===== config.mk =====
export PLATFORM = asap7
export DESIGN_NAME = reg_write_arbiter
export DESIGN_NICKNAME = d
export VERILOG_FILES = /design/src/rtl/reg_write_arbiter.sv
export SDC_FILE = /design/constraint.sdc
export NUM_CORES = 1
export LEC_CHECK = 0
export ABC_AREA = 0
export BUFFER_PORTS_ARGS = -buffer_cell BUFx2_ASAP7_75t_R
export CAP_MARGIN = 20
export CORE_MARGIN = 0.75
export CORE_UTILIZATION = 45
export CORNER = BC
export DETAILED_ROUTE_END_ITERATION = 12
export HOLD_SLACK_MARGIN = 10.0
export PLACE_DENSITY_LB_ADDON = 0.05
export SYNTH_ARGS = -nofsm -noshare
export SYNTH_HDL_FRONTEND = slang
export SYNTH_SLANG_ARGS = --single-unit

===== constraint.sdc =====
# times in ps, capacitances in fF
create_clock -name clk -period 297 [get_ports clk]
set_clock_uncertainty 5 [all_clocks]
set_input_delay 29.7 -clock clk [delete_from_list [all_inputs] [get_ports clk]]
set_output_delay 29.7 -clock clk [all_outputs]
set_load 2 [all_outputs]

===== src/rtl/reg_write_arbiter.sv =====
// -----------------------------------------------------------------------------
// reg_write_arbiter
//
// Round-robin write arbiter and sequencer for one shared, enable-gated data
// register. Several requesters compete through a req/gnt/ack handshake. The
// block grants one requester at a time, captures that requester's write data
// into d, and pulses en for one cycle. At the closing edge of that cycle the
// shared register q loads d.
//
// Sequence for one write (3 edges):
//   IDLE  --(any req)-->  GRANT  --(req[w] held)-->  WRITE  -->  IDLE
//                           |
//                           +--(req[w] dropped: abort)-->  IDLE
//
// Parameters
//   N      number of requesters (N >= 2, need not be a power of two)
//   WIDTH  data width of the register and of each requester's write data
//
// Ports
//   clk    in   1        rising-edge clock
//   rst    in   1        asynchronous, active-high reset
//   req    in   N        level-sensitive write request, one bit per requester
//   wdata  in   N*WIDTH  packed write data; requester i uses slice i
//   gnt    out  N        one-hot grant, registered, high only in GRANT
//   ack    out  N        one-hot write acknowledge, registered, high only in WRITE
//   en     out  1        register write enable, registered, high only in WRITE
//   d      out  WIDTH    captured write data presented to the register
//   q      out  WIDTH    current contents of the shared register
//   busy   out  1        high whenever the sequencer is not in IDLE
// -----------------------------------------------------------------------------
module reg_write_arbiter #(
  parameter int N     = 4,
  parameter int WIDTH = 8
) (
  input  logic               clk,
  input  logic               rst,
  input  logic [N-1:0]       req,
  input  logic [N*WIDTH-1:0] wdata,
  output logic [N-1:0]       gnt,
  output logic [N-1:0]       ack,
  output logic               en,
  output logic [WIDTH-1:0]   d,
  output logic [WIDTH-1:0]   q,
  output logic               busy
);

  // Index width for ptr and w; at least one bit.
  localparam int PW = (N > 1) ? $clog2(N) : 1;

  typedef enum logic [1:0] {
    IDLE  = 2'd0,
    GRANT = 2'd1,
    WRITE = 2'd2
  } state_t;

  state_t          state;
  logic [PW-1:0]   ptr;     // first index to examine in the next arbitration
  logic [PW-1:0]   w;       // requester owning the current transaction

  // Arbitration result for the current cycle.
  logic            any_req;
  logic [PW-1:0]   win;

  // Request bit and data slice of the current owner w.
  logic            w_req;
  logic [WIDTH-1:0] w_data;

  // ---------------------------------------------------------------------------
  // Helpers
  // ---------------------------------------------------------------------------

  // Position k in the search order ptr, ptr+1, ..., N-1, 0, ..., ptr-1.
  // Both operands are below N, so one conditional subtraction is an exact
  // modulo and no index >= N is ever produced.
  function automatic logic [PW-1:0] rr_index(input logic [PW-1:0] p, input int k);
    int s;
    s = int'(p) + k;
    if (s >= N) s = s - N;
    return PW'(s);
  endfunction

  // One-hot vector with bit idx set.
  function automatic logic [N-1:0] one_hot(input logic [PW-1:0] idx);
    logic [N-1:0] v;
    v = '0;
    for (int i = 0; i < N; i++) begin
      if (idx == PW'(i)) v[i] = 1'b1;
    end
    return v;
  endfunction

  // Successor of an index, wrapping at N rather than at 2**PW.
  function automatic logic [PW-1:0] next_index(input logic [PW-1:0] idx);
    if (idx == PW'(N - 1)) return '0;
    return idx + 1'b1;
  endfunction

  // ---------------------------------------------------------------------------
  // Round-robin selection: first requesting index starting from ptr.
  // ---------------------------------------------------------------------------
  always_comb begin
    // NOTE: every variable gets a default before the loop so that no path
    // leaves it unassigned; otherwise a latch is inferred.
    any_req = 1'b0;
    win     = '0;
    for (int k = 0; k < N; k++) begin
      if (!any_req && req[rr_index(ptr, k)]) begin
        any_req = 1'b1;
        win     = rr_index(ptr, k);
      end
    end
  end

  // Request bit and data slice of the current owner. Written as a decoded
  // mux so the slice index never leaves the valid range.
  always_comb begin
    w_req  = 1'b0;
    w_data = '0;
    for (int i = 0; i < N; i++) begin
      if (w == PW'(i)) begin
        w_req  = req[i];
        w_data = wdata[i*WIDTH +: WIDTH];
      end
    end
  end

  // ---------------------------------------------------------------------------
  // Sequencer with registered handshake outputs
  // ---------------------------------------------------------------------------
  always_ff @(posedge clk or posedge rst) begin
    if (rst) begin
      // NOTE: q is the storage element itself, not a memory array, and it
      // must read 0 straight after reset, so it sits on the reset branch
      // together with the control state.
      state <= IDLE;
      ptr   <= '0;
      w     <= '0;
      gnt   <= '0;
      ack   <= '0;
      en    <= 1'b0;
      d     <= '0;
      q     <= '0;
    end else begin
      // NOTE: non-blocking assignments throughout, so every register here
      // sees the values from before this edge (e.g. q <= d takes the old d).
      case (state)
        IDLE: begin
          gnt <= '0;
          ack <= '0;
          en  <= 1'b0;
          if (any_req) begin
            w     <= win;
            gnt   <= one_hot(win);
            state <= GRANT;
          end
        end

        GRANT: begin
          gnt <= '0;
          if (w_req) begin
            d     <= w_data;
            en    <= 1'b1;
            ack   <= one_hot(w);
            state <= WRITE;
          end else begin
            // Abort: owner withdrew before the write; ptr stays put so the
            // next arbitration starts from the same place.
            state <= IDLE;
          end
        end

        WRITE: begin
          q     <= d;
          en    <= 1'b0;
          ack   <= '0;
          ptr   <= next_index(w);
          state <= IDLE;
        end

        default: begin
          // Unused encoding: recover quietly to IDLE with outputs idle.
          gnt   <= '0;
          ack   <= '0;
          en    <= 1'b0;
          state <= IDLE;
        end
      endcase
    end
  end

  assign busy = (state != IDLE);

  // ---------------------------------------------------------------------------
  // Handshake invariants
  // ---------------------------------------------------------------------------
  a_gnt_onehot: assert property (@(posedge clk) disable iff (rst) $onehot0(gnt));
  a_ack_onehot: assert property (@(posedge clk) disable iff (rst) $onehot0(ack));
  a_en_with_ack: assert property (@(posedge clk) disable iff (rst) en == (|ack));
  a_gnt_excl:   assert property (@(posedge clk) disable iff (rst) !((|gnt) && en));
  a_ptr_range:  assert property (@(posedge clk) disable iff (rst) int'(ptr) < N);

endmodule


==> results.txt, run 1 <==
- Largest stage delay, worst path: 60 ps
* Routed Antenna Nets: 0
- Share of final-layout standard cells stronger than drive strength 1: 0.3933
* Wire length of the first global-routing pass: between 800 and 900 µm
- Data on the critical path arrives at its endpoint at 229 ps.
- Of the available clock period, the critical path in the final layout requires 0.7118.
* Commonest non-fill, non-tap cells in the layout: BUFx2_ASAP7_75t_R (69), INVx1_ASAP7_75t_R (49), DFFASRHQNx1_ASAP7_75t_R (31), TIEHIx1_ASAP7_75t_R (31), NAND2x1_ASAP7_75t_R (24)
- In the global route stage, overall resource usage came out at 0.07679.
* Element type at the critical path start: flip-flop
- Row cnt: 28
- After routing the design area is 34.58 µm².
- The via count of the first global-routing pass was approximately 2.0k.
- In the final timing run, aggregate negative setup slack is 0 ps.
- Number of nets in the layout: 337
- Hold depth: 3
- Final weighted congestion of routability-driven global placement: 0.5459
- Detailed-placement wirelength estimate: 406.1 µm
* Clock tree buffer depth: 2
* Yosys cell types: 24
* Clock transition at the registers of the reported paths: roughly 21 ps
- The worst register-to-register path has a setup slack of around 86 ps.
* Proportion of power drawn by the clock network: 0.117
- Initial core utilization: 0.4655
- Maximum vdd ir drop: 5162 µV
- Main area contributors after synthesis: DFFASRHQNx1_ASAP7_75t_R (43%), OA211x2_ASAP7_75t_R (8.1%), INVx1_ASAP7_75t_R (7.8%), NAND2x1_ASAP7_75t_R (7.7%), OA21x2_ASAP7_75t_R (6.7%)
- Number of storage elements in the synthesis netlist: 31
- STA classifies the critical path endpoint as a flip-flop.
* Area of the mapped netlist: 27.37 µm²
- Max Transition Viols Final: 0
- The library cell used most frequently in the layout, excluding fill and tap cells, is BUFx2_ASAP7_75t_R.
* Classification of the worst-slack hold path: in -> reg
- Chip Height: around 9.3 µm
- Cell family with the largest share of critical-path delay: flip-flops
- Diodes inserted: 0
- Part of the power in registers: 0.330
- Cells along the critical path: BUFx3, NAND2x1, OA211x2, OR5x1, OAI21x1
- Final standard cell utilization of the core: 0.5883
* Proportion of power drawn by combinational gates: 0.553
- The average instance in the mapped netlist occupies 0.1316 µm².
* Hold-fix buffer count after cts: 0
- The share of synthesized area in the top cell type comes to 0.4294.
* Clk Latency, worst-skew pair: 36 ps
- Post-CTS resize count: 0
- Number of warnings reported in the yosys synthesis log: 1
* Worst path buffer plus inverter count: 1
- Counting every sink on the clock net gives 31.
- I/O Pins: 64
- Clock tree from TritonCTS: done
- Measured in cells, the most critical reg-to-reg path has a length of 5.
- Max-cap violations: 0
- In this run the clock root is driven by a BUFx2_ASAP7_75t_R.
* Maximum number of pins on one net before global-route repair: 36
- DFFASRHQNx1_ASAP7_75t_R takes more of the synthesized area than any other cell.
- Core area: ~60 µm²
- Worst Setup Path Type: reg -> reg
* Area growth from synthesis to layout: 26.37%
- The placed instances occupy a cell area of 33.80 µm².
* Terminating pin of the worst hold path: gnt[0]$_DFFE_PP0N_
* Internal Dissipation: 0.0005499 W
- The smallest clock period supported by the final layout is computed as between 200 and 250 ps.
* Routed wire length on M4: 49 µm
- Die ar.: roughly 86 µm²
- Cell count after synthesis: 208
- Residual DRC: 0
- Area of the multi-input gates: 12.03 µm²
* Area occupied by registers: 11.75 µm²
- Dividing total power by cell area gives a power density of between 20,000 and 30,000 nW/µm².
- Based on the critical path, the design can be clocked at up to 4.730 GHz.
- Sw frac: 0.4109
- Dividing the detail-routed wire length by the instance count gives between 1 and 1.5 µm.
- Total power draw: 0.0009335 W
* Capture point of the worst reg-to-reg path: d[7]$_DFFE_PP0P_
* Number of buffers inserted to repair setup after CTS: 0
- The first detailed-routing pass ran for 2 iterations.
* DRC violation total after the first TritonRoute iteration: 38
* Total leakage power: 15.82 nW
* Filler Cell Count: 366
- Pin slew with the least headroom to its limit: between 150 and 200 ps
* Final-report setup violation count: 0
- The startpoint identified for the worst register-to-register timing path is w[0]$_DFFE_PP0P_.
- Final hold viol count: 0
- The count of buffers added on input and output ports is 63.
- Switching power: 0.0003836 W
* Run status: complete, no violations
- Summed over all layers, the global routing overflow is 0.
- After detailed routing, the number of vias per cell comes to slightly below 6.
- The detailed router placed 2,115 vias in this run.
- Die X-Extent: roughly 9.3 µm
* M3 wirelength from detailed routing: 222 µm
- Largest fanout on the critical path: 35
* Routed wire length: 518 µm
- The slowest stage of the critical path belongs to the cell DFFASRHQNx1_ASAP7_75t_R.
* Min-Delay Startpoint: req[3]
- For this run, the register share of the synthesized area comes to 0.4294.
* WL M2: 224 µm
* H-tree depth: 2
* Setup repair after global routing missed its margin: false
* Worst hold slack: 14.17 ps
- Critical Path RT: 315 ps
- In this run the tightest slew margin relative to its limit is 0.4111.
- The number of clock buffers added by TritonCTS is 5.
## routing by layer
| layer | up-vias | GRT usage | share of wire |
|---|---|---|---|
| M4 | 33 | 0.03097 | 0.095 |
| M6 | 0 | 0 | 0 |
| M2 | 1113 | 0.1877 | 0.43 |
| M5 | 0 | 0.02948 | 0.041 |
| M1 | 844 | - | - |
| M3 | 125 | 0.1318 | 0.43 |
| M7 | - | 0 | 0 |
## power groups by stage
| stage | registers [W] | logic [W] | clock network (W) |
|---|---|---|---|
| after floorplan | 0.000300 | 0.000449 | 0 |
| after global placement | 0.000313 | 0.000516 | 0 |
| after detailed placement | 0.000314 | 0.000517 | 0 |
| after CTS | 0.000309 | 0.000519 | 0.000112 |
| after global routing | 0.000313 | 0.000544 | 0.000117 |
| final | 0.000308 | 0.000516 | 0.000109 |
## flip-flops by register name, summed over array words and instances, names as in the netlist
signal and flops:
d 8, q 8, ack 4, gnt 4, ptr 2, state 2, w 2, en 1
## worst register-to-register path: stages (launching register included)
cell and delay [ps]:
DFFASRHQNx1_ASAP7_75t_R 60, BUFx3_ASAP7_75t_R 44, NAND2x1_ASAP7_75t_R 19, OA211x2_ASAP7_75t_R 27, OR5x1_ASAP7_75t_R 36, OAI21x1_ASAP7_75t_R 7
## kinds of logic (layout without fill, tap and decap cells)
kind of cell	after synthesis	after routing	synth area share
DFF	31	31	0.4294
other	1	31	0.001598
and+or+nand+nor	54	54	0.1891
buffers and inverters	62	124	0.1295
AOI/OAI and AO/OA	60	60	0.2504
## worst max-delay path by stage
stage / startpoint / endpoint / slack (ps) / depth (start not counted)
after floorplan: w[1]$_DFFE_PP0P_ / d[0]$_DFFE_PP0P_ / 115 / 5
after global placement: w[0]$_DFFE_PP0P_ / d[3]$_DFFE_PP0P_ / 95 / 5
after global routing: w[0]$_DFFE_PP0P_ / d[5]$_DFFE_PP0P_ / 82 / 5
after detailed placement: w[0]$_DFFE_PP0P_ / d[6]$_DFFE_PP0P_ / 93 / 5
after CTS: w[0]$_DFFE_PP0P_ / d[3]$_DFFE_PP0P_ / 91 / 5
final: w[0]$_DFFE_PP0P_ / d[7]$_DFFE_PP0P_ / 86 / 5
## through the flow
stage	std cells	setup slack (ps)
2_1_floorplan	238	114.8
3_3_place_gp	348	94.59
3_5_place_dp	348	93.32
4_1_cts	356	90.54
5_1_grt	356	81.86
6_report	356	85.59
## cell usage after synthesis, drive strengths merged
library cell,count
AND2,4
AND3,3
AO21,5
AO32,4
AOI22,1
AOI221,2
BUF,11
DFFASRHQN,31
INV,51
NAND2,24
NOR2,4
NOR3,1
OA21,18
OA211,19
OA22,1
OAI21,9
OAI22,1
OR3,9
OR4,1
OR5,8
TIEHI,1
## layout make-up
| class | instances | share of cell area |
|---|---|---|
| Inverter | 51 | 0.06535 |
| Timing Repair Buffer | 65 | 0.1379 |
| Sequential cell | 31 | 0.3398 |
| Tap cell | 56 | 0.04722 |
| Multi-Input combinational cell | 114 | 0.3478 |
| Tie cell | 31 | 0.03921 |
| Clock buffer | 8 | 0.02277 |
(Power assumes the default switching activity.)
==> run 2, diff against run 1 <==
--- a/config.mk
+++ b/config.mk
@@ -5,7 +5,7 @@
 export SDC_FILE = /design/constraint.sdc
 export NUM_CORES = 1
 export LEC_CHECK = 0
-export ABC_AREA = 0
+export ABC_AREA = 1
 export BUFFER_PORTS_ARGS = -buffer_cell BUFx2_ASAP7_75t_R
 export CAP_MARGIN = 20
 export CORE_MARGIN = 0.75
==> constraint.sdc (replaced) <==
# times in ps, capacitances in fF
create_clock -name clk -period 220 [get_ports clk]
set_clock_uncertainty 5 [all_clocks]
set_input_delay 22 -clock clk [delete_from_list [all_inputs] [get_ports clk]]
set_output_delay 22 -clock clk [all_outputs]
set_load 2 [all_outputs]
==> run 2 against run 1 <==
  * Design area is 21% higher
  * Hold slack better by 4.2 ps
  * Core utilization is 3.0 points higher
  * Register-to-register slack worse by 77 ps
  * Maximum frequency is 0.13% higher
  * Combinational power is 130% higher
  * Sequential cell count stayed put
  * Die area is 13% higher
  * Non-clock buffer count is 31 higher
  * Largest power group unchanged
==> results.txt, run 2 <==
- The synthesized design contains 31 register bits.
- The worst hold path belongs to the class in -> reg.
* Worst endpoint data arrival time: 229 ps
* Largest registers: d: 8 flops, q: 8 flops
- Yosys attributes the largest share of cell area to DFFASRHQNx1_ASAP7_75t_R (37%), NAND2x1_ASAP7_75t_R (10%), OAI21x1_ASAP7_75t_R (9.2%), NOR2x1_ASAP7_75t_R (6.6%), INVx1_ASAP7_75t_R (5.7%).
* Total power density per cell area: 40,990 nW/µm²
- GRT Residual Overflow: 0
* Total power draw: 0.001719 W
- Final hold viol count: 0
- Clock latency on the worst-skew pair, taken at its later pin, is 36 ps.
* Capture point of the worst reg-to-reg path: gnt[3]$_DFFE_PP0N_
- Final critical path time including I/O delays and setup: 211.1 ps
* Highest layer used for signal routing: M5
- Routability-driven placement finished with a final weighted congestion of 0.5316.
- The floorplan step set the die width to roughly 9.9 µm.
* Pin slew with the least headroom to its limit: roughly 90 ps
* Element type at the critical path start: flip-flop
- Highest Clock Rate: 4.736 GHz
- Total clock sinks: 31
- Clock tree root driver cell: BUFx2_ASAP7_75t_R
* Routed Antenna Nets: 0
- The share of the Yosys chip area taken by registers is 0.3713.
* Critical Path RT: around 240 ps
- Maximum vdd ir drop: approximately 7500 µV
- Share of final-layout standard cells stronger than drive strength 1: 0.3791
- Wire length of the first global-routing pass: 984 µm
* Routed wire length: roughly 600 µm
* Normalized max-slew margin: 0.7208
* DRC violation total after the first TritonRoute iteration: 56
* Crit path capture type: flip-flop
- Across the run, the number of max-cap violations was 0.
- The pre-antenna-repair detailed-routing pass consisted of 3 iterations.
- Row generation in the floorplan step produced 30 rows.
- In the routed layout, each cell is associated on average with a via count of 5.620.
- Worst setup margin: 8.860 ps
- TritonCTS built the clock tree.
- In the detailed route, the total length drawn on M4 is 62 µm.
* Total leakage power: 20.87 nW
- Clock-pin slew was measured on the worst setup and hold paths at 20 ps.
- The worst register-to-register path has a depth of 11.
- Crit Reg-Reg Startpoint: ptr[0]$_DFFE_PP0P_
- In the global route stage, overall resource usage came out at 0.07774.
- For this run, asynchronously set or reset flops after synthesis account for 1.000.
* M3 wirelength from detailed routing: around 260 µm
* Detailed-placement wirelength estimate: 485.3 µm
* Core area: a little under 70 µm²
- For this run, the number of Yosys warnings is 1.
- Share of the synthesized area in the top cell type: 0.3713
* Synth Flop Type: DFFASRHQNx1_ASAP7_75t_R
- WL M2: about 260 µm
- Cell types with the highest counts after synthesis: INVx1_ASAP7_75t_R (41), NAND2x1_ASAP7_75t_R (37), DFFASRHQNx1_ASAP7_75t_R (31)
- From bottom edge to top edge, the die measures between 9 and 10 µm.
- Following the worst setup path forward leads to its endpoint at gnt[3]$_DFFE_PP0N_.
* Area growth from synthesis to layout: 32.47%
- Leading cell type by number of instances after synthesis: INVx1_ASAP7_75t_R
* H-tree depth: 2
- Initial core utilization: 0.4669
- The net count of the finished layout is 401.
- Along the worst path, the maximum fanout reaches 5.
- Cell count after synthesis: 237
- The via count of the first global-routing pass is 2,202.
* Residual DRC: 0
- Number of buffers created by CTS: 5
- The critical path is of the reg -> reg type.
* Final-report setup violation count: 0
- Filler Cell Count: 412
- Yosys cell types: 27
- The run finished with clean final reports.
- Buffers placed on the I/O ports in this run total between 60 and 70.
- Tracing the worst setup path back leads to its startpoint at ptr[0]$_DFFE_PP0P_.
* Die ar.: 97.73 µm²
* Setup WS pre-CTS: 4.417 ps
* Maximum number of pins on one net before global-route repair: 20
- Max Transition Viols Final: 0
* Flop2flop setup slack: 9 ps
* Area of the mapped netlist: 31.65 µm²
* Synthesized area divided by synthesized cell count: about 0.13 µm²
- Most common library cell in the layout ignoring fill and taps: BUFx2_ASAP7_75t_R
- Post-synthesis cell type with the largest combined area: DFFASRHQNx1_ASAP7_75t_R
* Commonest non-fill, non-tap cells in the layout: BUFx2_ASAP7_75t_R (83), INVx1_ASAP7_75t_R (41), NAND2x1_ASAP7_75t_R (37), DFFASRHQNx1_ASAP7_75t_R (31), TIEHIx1_ASAP7_75t_R (31)
- After detailed routing, the average wire length per cell comes to 1.415 µm.
* Diodes inserted: 0
* Routed via count: 2,383
- Post-CTS resize count: 0
* Fin crit share: 0.9597
- Pin placement for this block handled 64 I/O pins.
- Clock tree buffer depth: 2
[run 2: how the worst min path moves through the flow]
stage / start / to / depth (start not counted)
2_1_floorplan: d[0]$_DFFE_PP0P_ / d[0]$_DFFE_PP0P_ / 1
3_3_place_gp: ack[2]$_DFFE_PP0P_ / ack[2]$_DFFE_PP0P_ / 1
3_5_place_dp: ack[2]$_DFFE_PP0P_ / ack[2]$_DFFE_PP0P_ / 1
4_1_cts: req[3] / ack[3]$_DFFE_PP0P_ / 3
5_1_grt: req[3] / ack[3]$_DFFE_PP0P_ / 3
6_report: req[3] / ack[3]$_DFFE_PP0P_ / 3
[run 2: per-stage QoR]
step                TNS [ps]    util  hold slack [ps]  instance area [µm²]  cells
finish                     0  0.6185            18.39                41.93    424
global route         -0.2183  0.6185            16.49                41.93    424
CTS                        0  0.6015            17.05                40.78    412
detailed placement         0  0.5776            33.12                39.16    392
global placement           0  0.5776            33.00                39.16    392
floorplan                  0       -            31.84                32.97    267
[run 2: cell families after synthesis]
kind of cell	after synthesis	share of synthesized area
compound gates	68	0.2497
xor+xnor	1	0.005067
buf+inv	51	0.09949
flops	31	0.3713
other cells	1	0.001382
simple gates	85	0.2731
[run 2: power by group]
part	internal (W)	total (W)	switching (W)
Clock	0.0000726	0.000142	0.0000694
Combinational	0.000515	0.00119	0.000674
Sequential	0.000318	0.000388	0.0000694
[run 2: routing by layer]
| layer | vias to the layer above | track usage |
|---|---|---|
| M3 | 129 | 0.1329 |
| M1 | 970 | - |
| M7 | - | 0 |
| M4 | 19 | 0.02896 |
| M2 | 1265 | 0.1996 |
| M5 | 0 | 0.02161 |
| M6 | 0 | 0 |
[run 2: worst max-delay path, cell delays in order (launching register included)]
cell,delay [ps]
DFFASRHQNx1_ASAP7_75t_R,51
BUFx6f_ASAP7_75t_R,20
BUFx6f_ASAP7_75t_R,15
NAND2x1_ASAP7_75t_R,10
NAND2x1_ASAP7_75t_R,10
NAND2x1_ASAP7_75t_R,18
NAND2x2_ASAP7_75t_R,10
NOR2x2_ASAP7_75t_R,11
NAND2x2_ASAP7_75t_R,10
NAND2x2_ASAP7_75t_R,10
NOR2x2_ASAP7_75t_R,12
OAI21x1_ASAP7_75t_R,11
[run 2: cell type report]
type / instances / area (µm²) / share of cell area
Sequential cell: 31 / 11.75 / 0.2803
Tie cell: 31 / 1.356 / 0.03234
Timing Repair Buffer: 96 / 7.582 / 0.1808
Inverter: 44 / 2.041 / 0.04868
Tap cell: 60 / 1.750 / 0.04172
Clock buffer: 8 / 0.7436 / 0.01773
Multi-Input combinational cell: 154 / 16.71 / 0.3985
[run 2: what timing repair did]
item                                    in CTS  in global routing
setup buffers                                0                 11
endpoints found under the hold margin       21                  0
endpoints found under the setup margin       0                  9
hold buffers                                12                  0
==> run 3, diff against run 2 <==
--- a/config.mk
+++ b/config.mk
@@ -8,8 +8,9 @@
 export ABC_AREA = 1
 export BUFFER_PORTS_ARGS = -buffer_cell BUFx2_ASAP7_75t_R
 export CAP_MARGIN = 20
+export CORE_ASPECT_RATIO = 0.6
 export CORE_MARGIN = 0.75
-export CORE_UTILIZATION = 45
+export CORE_UTILIZATION = 29
 export CORNER = BC
 export DETAILED_ROUTE_END_ITERATION = 12
 export HOLD_SLACK_MARGIN = 10.0
==> constraint.sdc (replaced) <==
# times in ps, capacitances in fF
create_clock -name clk -period 270 [get_ports clk]
set_clock_uncertainty 5 [all_clocks]
set_input_delay 27 -clock clk [delete_from_list [all_inputs] [get_ports clk]]
set_output_delay 27 -clock clk [all_outputs]
set_load 2 [all_outputs]
==> run 3 against run 2 <==
  * Sequential power is 16% lower
  * Sequential cell count stayed put
  * Via count shrank 0.59%
  * Register-to-register slack better by 25 ps
  * First-iteration DRC count fell by 25%
==> results.txt, run 3 (synthesis gave the netlist of run 2 again) <==
* Final hold viol count: 0
- In the routed layout, each cell is associated on average with a via count of 5.849.
- Headroom to the max-slew limit came out at 0.7461.
- Pin slew with the least headroom to its limit: 81.25 ps
- Routed via count: approximately 2.4k
- For this run, the number of standard cells in the final layout without fillers is 405.
- The via count of the first global-routing pass is 2,242.
- After filler insertion, the fill cell instance count of the layout stands at 576.
- In this run the vertical extent of the chip is 9.592 µm.
- Clock tree from TritonCTS: done
* Post-CTS resize count: 0
- Setup repair after global routing missed its margin: false
- M3 wirelength from detailed routing: 259 µm
* Quantity of I/O buffers inserted on ports: 63
- Largest stage delay, worst path: 66 ps
* Routed wire length: between 700 and 800 µm
* Row cnt: 29
- STA classifies the critical path endpoint as a flip-flop.
* Number of nets in the layout: 384
- In this run the clock root is driven by a BUFx4_ASAP7_75t_R.
- Core area: 105.3 µm²
* Placed Cells: approximately 390
- Diodes inserted: 0
- Clock tree synthesis inserted a total of 5 buffers.
- Classification of the worst-slack hold path: in -> async
* Crit Reg-Reg Startpoint: w[0]$_DFFE_PP0P_
* DRC violation total after the first TritonRoute iteration: 42
- The worst-case IR drop observed on VDD is 4896 µV.
- Maximum number of pins on one net before global-route repair: 32
- Die ar.: 143.8 µm²
- Final critical path time including I/O delays and setup: 236.4 ps
* Commonest non-fill, non-tap cells in the layout: BUFx2_ASAP7_75t_R (74), INVx1_ASAP7_75t_R (41), NAND2x1_ASAP7_75t_R (37), DFFASRHQNx1_ASAP7_75t_R (31), TIEHIx1_ASAP7_75t_R (31)
* Worst setup margin: 33.57 ps
- Die X-Extent: 14.99 µm
- Dividing the final minimum period by the clock period gives 0.8757.
* Wire length of the first global-routing pass: 1107 µm
* Most common library cell in the layout ignoring fill and taps: BUFx2_ASAP7_75t_R
- Element type at the critical path start: flip-flop
- Cells along the critical path: NOR2x1, AND2x2, INVx1, AND2x4, NOR2x2, OAI21x1, BUFx2, NAND2x1
- At the end of routability-driven placement, the weighted congestion stood at 0.5319.
- In the final routing, the length of wire on M2 measures 363 µm.
- Share of final-layout standard cells stronger than drive strength 1: 0.3487
* Per-cell routed wire length: approximately 1.7 µm
- Number of buffers inserted to repair setup after CTS: 0
* Worst endpoint data arrival time: 259 ps
- In this run the remaining antenna-violating nets after routing total 0.
* Residual DRC: 0
- Area growth from synthesis to layout: 27.73%
- Across every metal layer, demand over resource in global routing totals 0.06264.
* Worst hold slack: 15.20 ps
- The HPWL after detailed placement is 566.1 µm.
- Dividing total power by cell area gives a power density of about 34,000 nW/µm².
- Total leakage power: 19.64 nW
- The worst register-to-register path has a setup slack of 34 ps.
* Clock tree buffer depth: 2
- Global routing finished with a remaining overflow of 0.
- The number of pins exceeding their max-slew limit in the final report was 0.
* Run status: complete, no violations
- Highest Clock Rate: 4.230 GHz
- 1st-pass router iterations: 2
* Largest registers: d: 8 flops, q: 8 flops
* Capture point of the worst reg-to-reg path: d[3]$_DFFE_PP0P_
- Worst Setup Path Type: reg -> reg
- Total clock sinks: 31
* Setup WS pre-CTS: 44.75 ps
- Across the run, the number of max-cap violations was 0.
- The number of cells on the worst reg-to-reg path is 8.
* Final-report setup violation count: 0
- For this design the top-level I/O count stands at 64.
- Setup TNS: 0 ps
- In this run the number of H-tree levels came out at 2.
* Clk Latency, worst-skew pair: 41 ps
- Clock transition at the registers of the reported paths: 16 ps
- The most critical setup path has its startpoint at w[0]$_DFFE_PP0P_.
- For this design, the slowest cell found on the critical path is DFFASRHQNx1_ASAP7_75t_R.
* Initial core utilization: 0.3006
- STA puts the critical path data required time at between 200 and 300 ps.
- After detailed routing, the M4 layer carries 53 µm of wire.
* Largest fanout on the critical path: 19
## run 3: cell count changes in the layout (fill, tap and decap cells not counted), sizes merged
cell,change
BUF,-18
INV,+1
## run 3: report_power, final
part	leakage, nW	internal [W]	switching, W
clock network	0.810	0.0000875	0.0000648
logic	15.4	0.000349	0.000532
registers	3.43	0.000260	0.0000657
total	19.6	0.000697	0.000663
## run 3: how the worst max path moves through the flow
stage	to	slack, ps	depth (start not counted)
after floorplan	gnt[3]$_DFFE_PP0N_	71	10
after global placement	d[5]$_DFFE_PP0P_	49	7
after detailed placement	d[6]$_DFFE_PP0P_	45	7
after CTS	d[3]$_DFFE_PP0P_	33	8
after global routing	d[3]$_DFFE_PP0P_	24	8
final	d[3]$_DFFE_PP0P_	34	8
## run 3: cell type report
type / count / area, µm² / area share
Clock buffer: 7 / 0.9185 / 0.02272
Multi-Input combinational cell: 154 / 16.71 / 0.4133
Clock inverter: 1 / 0.07290 / 0.001803
Inverter: 44 / 2.041 / 0.05049
Timing Repair Buffer: 79 / 5.890 / 0.1457
Sequential cell: 31 / 11.75 / 0.2907
Tie cell: 31 / 1.356 / 0.03354
Tap cell: 58 / 1.691 / 0.04183
## run 3: worst max-delay path: cells and delay by family (launching register included)
kind / cells / cell delay (ps)
flops: 1 / 66
compound gates: 1 / 15
buf+inv: 2 / 24
simple gates: 5 / 110
## run 3: per-layer routing
layer,part of all wire,vias up,GRT usage
M7,0,-,0
M6,0,0,0
M5,0.044,0,0.01370
M4,0.075,36,0.02493
M3,0.37,111,0.09660
M2,0.51,1286,0.1722
M1,-,936,-
## run 3: repair_timing
item	in CTS	in global routing
setup endpoints to repair	0	0
endpoints found under the hold margin	38	1
hold buffers	10	1
## run 3: stage by stage
stage	cell area [µm²]	util	power, W
2_1_floorplan	32.97	-	0.001091
3_3_place_gp	38.64	0.3670	0.001216
3_5_place_dp	38.64	0.3670	0.001212
4_1_cts	40.36	0.3833	0.001371
5_1_grt	40.43	0.3840	0.001422
6_report	40.43	0.3840	0.001360
